==> config.mk <==
export PLATFORM = ihp-sg13g2
export DESIGN_NAME = branch_resolver
export DESIGN_NICKNAME = d
export VERILOG_FILES = /design/src/rtl/branch_resolver.sv
export SDC_FILE = /design/constraint.sdc
export NUM_CORES = 1
export LEC_CHECK = 0
export BUFFER_PORTS_ARGS = -buffer_cell sg13g2_buf_2
export CORE_MARGIN = 24
export CORE_UTILIZATION = 41
export CTS_BUF_LIST = sg13g2_buf_16
export DETAILED_ROUTE_END_ITERATION = 10
export GPL_TIMING_DRIVEN = 0
export PLACE_DENSITY = 0.67
export SLEW_MARGIN = 25
export SYNTH_ARGS = -nofsm -noshare
export SYNTH_HDL_FRONTEND = slang
export SYNTH_SLANG_ARGS = --single-unit
==> constraint.sdc <==
create_clock -name clk -period 1.15 [get_ports clk]
set_clock_uncertainty 0.05 [all_clocks]
set_input_delay 0.23 -clock clk [delete_from_list [all_inputs] [get_ports clk]]
set_output_delay 0.23 -clock clk [all_outputs]
set_load 0.01 [all_outputs]
==> src/rtl/branch_resolver.sv <==
// Branch resolver: tracks in-flight predicted branches in fetch order and resolves the oldest one.
// Produces a registered predictor update strobe and saturating statistics counters.
module branch_resolver #(
  parameter int DEPTH = 4,
  parameter int CNT_W = 16
) (
  input  logic                     clk,
  input  logic                     rst_n,
  input  logic                     pred_valid,
  input  logic                     prediction,
  output logic                     pred_ready,
  input  logic                     resolve_valid,
  input  logic                     resolve_taken,
  output logic                     request,
  output logic                     taken,
  output logic                     mispredict,
  output logic [$clog2(DEPTH):0]   inflight,
  output logic [CNT_W-1:0]         branch_count,
  output logic [CNT_W-1:0]         mispredict_count
);

  localparam int PTR_W = $clog2(DEPTH);
  localparam int OCC_W = PTR_W + 1;
  localparam logic [OCC_W-1:0] OCC_FULL = OCC_W'(DEPTH);
  localparam logic [CNT_W-1:0] CNT_MAX  = {CNT_W{1'b1}};

  logic [DEPTH-1:0] pred_q;
  logic [PTR_W-1:0] wr_ptr;
  logic [PTR_W-1:0] rd_ptr;
  logic [OCC_W-1:0] occ_nxt;
  logic             push;
  logic             pop;
  logic             head;
  logic             miss;

  // Readiness depends only on current occupancy, so a pop never frees a slot in the same cycle.
  assign pred_ready = (inflight < OCC_FULL);
  assign push       = pred_valid & pred_ready;
  assign pop        = resolve_valid & (inflight != '0);
  assign head       = pred_q[rd_ptr];
  assign miss       = pop & (head != resolve_taken);

  always_comb begin
    occ_nxt = inflight;
    if (miss) begin
      occ_nxt = '0;
    end else begin
      case ({push, pop})
        2'b10:   occ_nxt = inflight + 1'b1;
        2'b01:   occ_nxt = inflight - 1'b1;
        default: occ_nxt = inflight;
      endcase
    end
  end

  // A mispredict flushes the wrong-path entries and drops any same-cycle push.
  always_ff @(posedge clk or negedge rst_n) begin
    if (!rst_n) begin
      pred_q   <= '0;
      wr_ptr   <= '0;
      rd_ptr   <= '0;
      inflight <= '0;
    end else begin
      inflight <= occ_nxt;
      if (miss) begin
        wr_ptr <= '0;
        rd_ptr <= '0;
      end else begin
        if (push) begin
          pred_q[wr_ptr] <= prediction;
          wr_ptr         <= wr_ptr + 1'b1;
        end
        if (pop) begin
          rd_ptr <= rd_ptr + 1'b1;
        end
      end
    end
  end

  always_ff @(posedge clk or negedge rst_n) begin
    if (!rst_n) begin
      request    <= 1'b0;
      taken      <= 1'b0;
      mispredict <= 1'b0;
    end else begin
      request    <= pop;
      taken      <= pop & resolve_taken;
      mispredict <= miss;
    end
  end

  always_ff @(posedge clk or negedge rst_n) begin
    if (!rst_n) begin
      branch_count     <= '0;
      mispredict_count <= '0;
    end else begin
      if (pop && (branch_count != CNT_MAX)) begin
        branch_count <= branch_count + 1'b1;
      end
      if (miss && (mispredict_count != CNT_MAX)) begin
        mispredict_count <= mispredict_count + 1'b1;
      end
    end
  end

endmodule

**Word level (Yosys, flattened, before mapping)**

Cells that the tools add are included.

- Flip-flop bits (word level): 46
- Output and inout bits: 39
- Word-level logic and storage cells: 48

- Bitwise gates (word level): 5
- $lt $le $gt $ge: 4
- Eq/ne operators: 5
- Add/sub/neg operators: 6
- Multiplexer cells: 11
- Reduce and logical (&&, ||, !) cells: 8

Operators by type and width:

| operator | count |
|---|---|
| 16-bit by 1-bit adder with 16-bit output, second input constant | 2 |
| 16-bit != test, second input constant | 2 |
| 2-bit 2-to-1 mux | 4 |
| 2-bit by 3-bit < comparator with 1-bit output, second input constant | 2 |
| 3-bit one-hot mux with 2 select lines | 1 |
| 3-bit nonzero test | 2 |
| 2-bit by 1-bit adder with 2-bit output, second input constant | 2 |
| 1-bit bitwise AND | 4 |
| 4-bit bitwise mux | 1 |
| 2-bit nonzero test | 2 |
| 3-bit by 1-bit adder with 3-bit output, second input constant | 1 |
| 1-bit logical AND | 3 |
| 3-bit < comparator, second input constant | 1 |
| 3-bit 2-to-1 mux | 1 |
| 3-bit by 1-bit subtractor with 3-bit output, second input constant | 1 |
| 1-bit binary-select mux with 2-bit select | 1 |
| 1-bit demux with 2-bit select | 1 |
| 2-bit by 1-bit equality test with 1-bit output, second input constant | 1 |
| 2-bit equality test, second input constant | 1 |
| 2-bit by 1-bit >= comparator with 1-bit output, second input constant | 1 |
| 1-bit 2-to-1 mux | 2 |
| 2-bit AND reduction | 1 |
| 1-bit != test | 1 |
| 1-bit inverter | 1 |

**Longest topological paths before layout**

Gate-level depths: netlist of the first run.

- Word-level depth: 6
- Depth in mapped cells: 7

**Worst setup path before layout of the first run**

No wires, ideal clock.

- Path kind: register to register
- From: register rd_ptr[0]
- To: register mispredict_count[14]
- Slack: -0.091 ns
- Setup time: 0.122 ns
- Data arrival time: 1.069 ns
- Path buffers: 0
- Required time: 0.978 ns
- Cell stages (with the launch flop): 6
- Cell sequence: dfrbpq_1 > mux4_1 > xnor2_1 > nor2_2 > and4_1 > mux2_1

- Word-level cells in the longest chain between the ends: 5

Ends and longest elaborated chain:

| item | line | text |
|---|---|---|
| from (decl) | 29 | `logic [PTR_W-1:0] rd_ptr;` |
| from (signal assigned) | 74 | `rd_ptr <= rd_ptr + 1'b1;` |
| 1-bit binary-select mux with 2-bit select | 40 | `assign head = pred_q[rd_ptr];` |
| 1-bit 2-to-1 mux (not written as such) | 40 |  |
| 1-bit != test | 41 | `assign miss = pop & (head != resolve_taken);` |
| 1-bit bitwise AND | 41 |  |
| 1-bit logical AND | 100 | `if (miss && (mispredict_count != CNT_MAX)) begin` |
| to (signal assigned) | 101 | `mispredict_count <= mispredict_count + 1'b1;` |
| to (decl) | 19 | `output logic [CNT_W-1:0] mispredict_count` |

Every way passes these cells. The select of a mux whose other input is x is not followed.
A chain may end at the register's enable or synchronous reset.

**Worst setup path after layout of the first run**

- From: register rd_ptr[0]
- To: register mispredict_count[2]

The elaborated chain is that of the path after synthesis.

==> results.md, run 1 <==
* Post-synth cell types at 30
* Number of design-rule violations left by the first detailed-router iteration at 93
* Share of the synthesized area in the top cell type at 0.5633
* Number of top-level design ports at 45
* Setup violation total in the final timing report at 29
* Capture instance of the worst register-to-register path: mispredict_count[2]$_DFFE_PN0P_
* Count of warnings emitted by yosys at 1
* Post-route minimum period at 1.292 ns
* Cell row count at 25
* Clock insertion delay at the later pin of the skew report at 0.16 ns
* Post-synthesis to final-layout area growth at 41.32%
* Startpoint of the worst-slack reg-to-reg timing path: rd_ptr[0]$_DFFE_PN0P_
* Fraction of final layout cells with drive strength greater than 1 at 0.3578
* Initial cell density of the core at 0.4302
* Drt via density at 5.633
* Number of cells in the design after placement at 261
* Overflow left after global routing at 0
* Area of the placeable core at 9299 um^2
* Type of origin of the critical path: flip-flop
* HPWL after detailed placement at 5202 um
* Post-synthesis register bit count at 46
* Vias at 1,763
* Die footprint at 21,540 um^2
* Port bufs at 44
* Violated checks: negative setup slack
* Final hold violation count at 0
* DRC viols at 0
* Slew Limit Fails at 0
* Pin count of the biggest net entering global routing at 9
* Root Buffer Master: sg13g2_buf_16
* Leakage at 275.2 nW
* Net count of the finished layout at 315
* Min-Delay Path Class: in -> reg
* Post-route clock period utilization at 1.124
* CTS tree: done
* Number of H-tree branching levels at 3
* Primary FF master, synth: sg13g2_dfrbpq_1
* Maximum vdd drop at 0.009017 V
* Number of max-fanout violations in the final report at 0
* Most common cell after layout, fill and taps aside: sg13g2_buf_2
* Number of max-cap violations at 0
* Worst-path clk slew at 0.02 ns
* Crit path kind: reg -> reg
* Post-synthesis area per instance at 19.71 um^2
* Worst-case hold slack at 0.1996 ns
* Chip Height at 146.8 um
* # clock sinks at 46
* Horizontal die dimension at 146.8 um
* Unrepaired setup endpoints after global routing: yes
* Overall Power at 6.797 mW
* Worst slew margin at 0.9067
* Cell area after placement at 4514 um^2
* Maximum count of clock buffers along a single path at 2
* Final core utilization at 0.6080
* Wire length after detailed routing at 7750 um
* R2r setup slk at -0.14 ns
* Library cell with the largest summed area after synthesis: sg13g2_dfrbpq_1
* Power density of the placed cells at 1202 nW/um^2
* CTS hold repair buffers at 0
* Share of the yosys chip area belonging to registers at 0.5633
* Hold path startpoint: resolve_taken
* Actual slew at the worst max-slew pin at 0.2340 ns
* Depth of the worst register-to-register path at 8
* Non-Filler Cell Area, Final at 5654 um^2
* Final cell count without fillers at 313
* Leading post-synthesis cells by cell area: sg13g2_dfrbpq_1, sg13g2_xnor2_1, sg13g2_mux2_1
* Highest attainable clock frequency at 0.7737 GHz
* First-pass detailed-route iteration total at 4
* Wire length of the first global-routing pass at 11,860 um
* Critical path required time at 1.14 ns
* Routability Congestion at 0.5062
* Total CTS buffers at 9
* Antenna violations before repair at 0
* Hold Crit Endpoint: taken$_DFF_PN0_
* Number of global-route vias before repair at 1,800
* Status: finished with violations
* Number of inserted diodes at 0
* Mapped Nets at 209
* Number of instances in the synthesized netlist at 203
* Number of cells traversed by the worst hold path at 2
* Overall fraction of global-route tracks in use at 0.04921
* Count of inserted tapcells at 0
* CP max FO at 4
* Post-DRT Antenna Nets at 0
* Wire length per cell at 24.76 um
* Post-synthesis instance area at 4001 um^2
* Least setup slack across all paths after layout at -0.1425 ns
* Setup crit end kind: flip-flop
* Arr. time, crit path at 1.28 ns
* Commonest cells after routing, fill and taps aside: sg13g2_buf_2, sg13g2_buf_1, sg13g2_dfrbpq_1, sg13g2_xnor2_1
## cells in the mapped netlist (all sizes together) (2+ instances only)
master / n
nand3: 14
nand2: 12
nor2: 15
xor2: 5
nand2b: 4
nand4: 9
a21oi: 13
a22oi: 2
xnor2: 17
and2: 9
o21ai: 2
nor3: 6
dfrbpq: 46
mux2: 11
and4: 5
buf: 5
inv: 8
nor2b: 7
a21o: 4
nor4: 5
## routing by layer
metal   wire length [um]  GRT usage
Metal5                 0          0
Metal4                70          0
Metal2              4448     0.1264
Metal3              3231    0.07621
## critical path, stage by stage (launching register included)
cell,delay [ns]
sg13g2_dfrbpq_2,0.20
sg13g2_mux4_1,0.23
sg13g2_xnor2_1,0.11
sg13g2_nor2_2,0.10
sg13g2_buf_8,0.10
sg13g2_buf_16,0.07
sg13g2_buf_1,0.08
sg13g2_nand3_1,0.11
sg13g2_xnor2_1,0.12
## through the flow
| stage | setup WS [ns] | setup TNS [ns] |
|---|---|---|
| 2_1_floorplan | -0.05294 | -0.2813 |
| 3_3_place_gp | -0.1744 | -3.098 |
| 3_5_place_dp | -0.4257 | -9.703 |
| 4_1_cts | -0.1654 | -2.752 |
| 5_1_grt | -0.2135 | -4.424 |
| 6_report | -0.1425 | -2.420 |
## worst max path at each step
stage	to	start	slack, ns	cells after the start
after detailed placement	mispredict_count[6]$_DFFE_PN0P_	inflight[2]$_DFFE_PN0P_	-0.43	10
after global routing	mispredict_count[4]$_DFFE_PN0P_	rd_ptr[0]$_DFFE_PN0P_	-0.21	9
after global placement	mispredict_count[6]$_DFFE_PN0P_	rd_ptr[0]$_DFFE_PN0P_	-0.17	6
after CTS	mispredict_count[6]$_DFFE_PN0P_	rd_ptr[0]$_DFFE_PN0P_	-0.17	8
final	mispredict_count[2]$_DFFE_PN0P_	rd_ptr[0]$_DFFE_PN0P_	-0.14	8
after floorplan	mispredict_count[14]$_DFFE_PN0P_	rd_ptr[0]$_DFFE_PN0P_	-0.05	5
## where the power goes
group          switching (mW)  internal [mW]
Combinational           0.825           1.21
Sequential              0.274           2.84
Clock                   0.498           1.15
Total                    1.60           5.20
## timing repair
action,CTS,global route
setup buffers,29,14
pin swaps,21,16
hold endpoints to repair,0,0
gates cloned,0,0
endpoints found under the setup margin,44,43
resized for setup,36,31
## cells by family (layout without fill, tap and decap cells)
group | Yosys count | after routing | share of synthesized area
flip-flops | 46 | 46 | 0.5633
multiplexers | 12 | 12 | 0.05941
XOR/XNOR | 22 | 22 | 0.07982
AO/OA/AOI/OAI | 22 | 22 | 0.05576
buffers and inverters | 13 | 123 | 0.03039
AND/OR/NAND/NOR | 88 | 88 | 0.2113
## sequential cells by signal, indices dropped and copies added (netlist names)
| name | count |
|---|---|
| branch_count | 16 |
| mispredict_count | 16 |
| pred_q | 4 |
| inflight | 3 |
| rd_ptr | 2 |
| wr_ptr | 2 |
| mispredict | 1 |
| request | 1 |
| taken | 1 |
## layout make-up
cell class,count,area [um^2]
Clock buffer,9,408.2
Multi-Input combinational cell,144,1742
Buffer,4,76.20
Clock inverter,6,32.66
Sequential cell,46,2275
Fill cell,469,3645
Inverter,8,45.36
Timing Repair Buffer,96,1074
No activity file was read; power rests on OpenSTA's default activity.
==> run 2, diff against run 1 <==
--- a/config.mk
+++ b/config.mk
@@ -7,11 +7,11 @@
 export LEC_CHECK = 0
 export BUFFER_PORTS_ARGS = -buffer_cell sg13g2_buf_2
 export CORE_MARGIN = 24
-export CORE_UTILIZATION = 41
+export CORE_UTILIZATION = 50
 export CTS_BUF_LIST = sg13g2_buf_16
 export DETAILED_ROUTE_END_ITERATION = 10
 export GPL_TIMING_DRIVEN = 0
-export PLACE_DENSITY = 0.67
+export PLACE_DENSITY = 0.8
 export SLEW_MARGIN = 25
 export SYNTH_ARGS = -nofsm -noshare
 export SYNTH_HDL_FRONTEND = slang
==> results.md, run 2 (same netlist as run 1, synthesis figures left out) <==
* Status: finished with violations
* Violated checks: negative setup slack
* Leakage at 187.0 nW (-32%)
* Root Buffer Master: sg13g2_buf_16
* CTS tree: done
* Setup violation total in the final timing report at 28 (-3.4%)
* Port bufs at 44 (unchanged)
* Pre-CTS WS at -0.6355 ns (-0.2099 ns)
* Critical path required time at 1.14 ns (about the same)
* Wire length on Metal2 at 4894 um (+10%)
* Number of max-fanout violations in the final report at 0 (unchanged)
* Number of top-level design ports at 45 (unchanged)
* # clock sinks at 46 (unchanged)
* Metal4 routing resource usage after global routing at 0 (unchanged)
* Layer with the highest usage: Metal2
* Final core utilization at 0.7251 (+0.1171)
* Post-synthesis to final-layout area growth at 40.68%
* HPWL after detailed placement at 5345 um (+2.8%)
* Crit path kind: reg -> reg
* Number of global-route vias before repair at 1,839 (+2.2%)
* Clk pwr share at 0.243 (about the same)
* Power density of the placed cells at 1206 nW/um^2 (+0.30%)
* Global-route Metal3 utilization at 0.08004 (+0.003828)
* Post-route clock period utilization at 1.169 (+0.04470)
* CP max FO at 8 (+4)
* Count of inserted tapcells at 0 (unchanged)
* Clock insertion delay at the later pin of the skew report at 0.16 ns (about the same)
* Overall Power at 6.787 mW (-0.16%)
* Maximum vdd drop at 0.01836 V (+100%)
* Fraction of final layout cells with drive strength greater than 1 at 0.3616 (+0.003808)
* Most common cell after layout, fill and taps aside: sg13g2_buf_2
* Horizontal die dimension at 137.5 um (-6.4%)
* Arr. time, crit path at 1.33 ns (+0.05 ns)
* Cell row count at 23 (-8.0%)
* Portion of total power attributed to sequential cells at 0.461 (+0.003)
* Overflow left after global routing at 0 (unchanged)
* Antenna violations before repair at 0 (unchanged)
* Setup crit end kind: flip-flop
* Cell area after placement at 4507 um^2 (-0.16%)
* Number of inserted diodes at 0 (unchanged)
* Biggest registers after layout: branch_count (16), mispredict_count (16), pred_q (4)
* Wire length after detailed routing at 8333 um (+7.5%)
* Min-Delay Path Class: in -> reg
* Initial cell density of the core at 0.5154 (+0.08518)
* Wire length on Metal3 at 3233 um (about the same)
* Drt via density at 5.978 (+6.1%)
* Overall fraction of global-route tracks in use at 0.05881 (+0.009594)
* Combinational share of power at 0.296 (-0.003)
* Total CTS buffers at 9 (unchanged)
* Number of H-tree branching levels at 3 (unchanged)
* Number of fill cells at 321 (-32%)
* Switching power of the nets at 1.620 mW (+1.4%)
* Routing usage on Metal2 at 0.1657 (+0.03930)
* DRC viols at 0 (unchanged)
* Unrepaired setup endpoints after global routing: yes
* Internal power at 5.166 mW (-0.64%)
* First-pass detailed-route iteration total at 4 (unchanged)
* Worst-path clk slew at 0.02 ns (about the same)
* Routability Congestion at 0.5032 (-0.59%)
* Worst slew margin at 0.9051 (-0.001613)
* Worst-case hold slack at 0.1955 ns (-0.004124 ns)
* Vias at 1,901 (+7.8%)
* Final hold violation count at 0 (unchanged)
* Wire length of the first global-routing pass at 12,520 um (+5.6%)
* Post-route minimum period at 1.344 ns (+0.05140 ns)
* Die footprint at 18,890 um^2 (-12%)
* Slew Limit Fails at 0 (unchanged)
* Post-DRT Antenna Nets at 0 (unchanged)
* Commonest cells after routing, fill and taps aside: sg13g2_buf_2, sg13g2_buf_1, sg13g2_dfrbpq_1, sg13g2_dfrbpq_2, sg13g2_xnor2_1
* Highest attainable clock frequency at 0.7441 GHz (-3.8%)
* Net count of the finished layout at 320 (+1.6%)
* Area of the placeable core at 7762 um^2 (-17%)
* Chip Height at 137.5 um (-6.4%)
* Number of design-rule violations left by the first detailed-router iteration at 84 (-9.7%)
* Pin count of the biggest net entering global routing at 9 (unchanged)
* Actual slew at the worst max-slew pin at 0.2381 ns (+0.004043 ns)
* Number of max-cap violations at 0 (unchanged)
* Maximum count of clock buffers along a single path at 2 (unchanged)
* Switching share of total power at 0.2387 (+0.003765)
* Total Metal4 wirelength after detailed routing at 205 um (+190%)
* Type of origin of the critical path: flip-flop
* Wire length per cell at 26.20 um (+5.8%)
* Least setup slack across all paths after layout at -0.1939 ns (-0.05140 ns)
* Non-Filler Cell Area, Final at 5628 um^2 (-0.45%)
run 2: cell count changes in the layout (fill, tap and decap cells not counted), moves of 2 or more:
cell,delta
sg13g2_nor2_1,+4
sg13g2_nor2_2,-4
sg13g2_buf_1,+6
sg13g2_a21oi_2,-2
sg13g2_dfrbpq_1,-10
sg13g2_dfrbpq_2,+10
sg13g2_a21oi_1,+2
run 2: what timing repair did:
item | 4_1_cts | 5_1_grt
setup buffers | 30 | 22
endpoints found under the hold margin | 0 | 0
pin swaps | 22 | 17
hold buffers | 0 | 0
gates resized for setup | 42 | 24
cloned | 0 | 0
setup endpoints to repair | 41 | 41
run 2: area by class of cell:
type,count,area (um^2),share of cell area
plain buffers,4,114.3,0.02031
flip-flops and latches,46,2293,0.4075
inverters,8,43.55,0.007737
clock buffers,9,408.2,0.07253
clock inverters,6,32.66,0.005803
multi-input cells,144,1716,0.3050
repair buffers,101,1020,0.1812
run 2: path summary, 6_finish.rpt:
| kind | to | slack (ns) | cells past startpoint | start |
|---|---|---|---|---|
| max in group asynchronous | mispredict$_DFF_PN0_ | 0.32 | 3 | rst_n |
| max reg2reg | mispredict_count[9]$_DFFE_PN0P_ | -0.19 | 8 | rd_ptr[0]$_DFFE_PN0P_ |
| max | mispredict_count[9]$_DFFE_PN0P_ | -0.19 | 8 | rd_ptr[0]$_DFFE_PN0P_ |
| min in group asynchronous | wr_ptr[1]$_DFFE_PN0P_ | 0.38 | 2 | rst_n |
| min reg2reg | mispredict_count[3]$_DFFE_PN0P_ | 0.23 | 1 | mispredict_count[3]$_DFFE_PN0P_ |
| min | taken$_DFF_PN0_ | 0.20 | 2 | resolve_taken |
run 2: through the flow:
stage	setup TNS [ns]	instances
after floorplan	-0.2813	203
after global placement	-2.982	247
after detailed placement	-14.94	260
after CTS	-2.593	299
after global routing	-4.700	318
final	-3.171	318
run 2: power by group through the flow:
stage          Combinational [mW]  Sequential (mW)  Clock (mW)
6_report                     2.01             3.13        1.65
5_1_grt                      2.15             3.18        1.73
4_1_cts                      1.76             3.13        1.67
3_5_place_dp                 1.25             3.13           0
3_3_place_gp                 1.17             3.13           0
2_1_floorplan               0.715             3.14           0
run 2: layer usage:
metal / vias to the layer above / part of all wire
Metal5: - / 0
Metal2: 888 / 0.59
Metal1: 974 / -
Metal4: 0 / 0.025
Metal3: 39 / 0.39
run 2: worst max-delay path, cell delays in order (launching register included):
cell	delay, ns
sg13g2_dfrbpq_2	0.20
sg13g2_mux4_1	0.24
sg13g2_xnor2_1	0.11
sg13g2_nor2_2	0.10
sg13g2_buf_8	0.10
sg13g2_buf_16	0.07
sg13g2_buf_16	0.06
sg13g2_nand4_1	0.14
sg13g2_xnor2_1	0.13
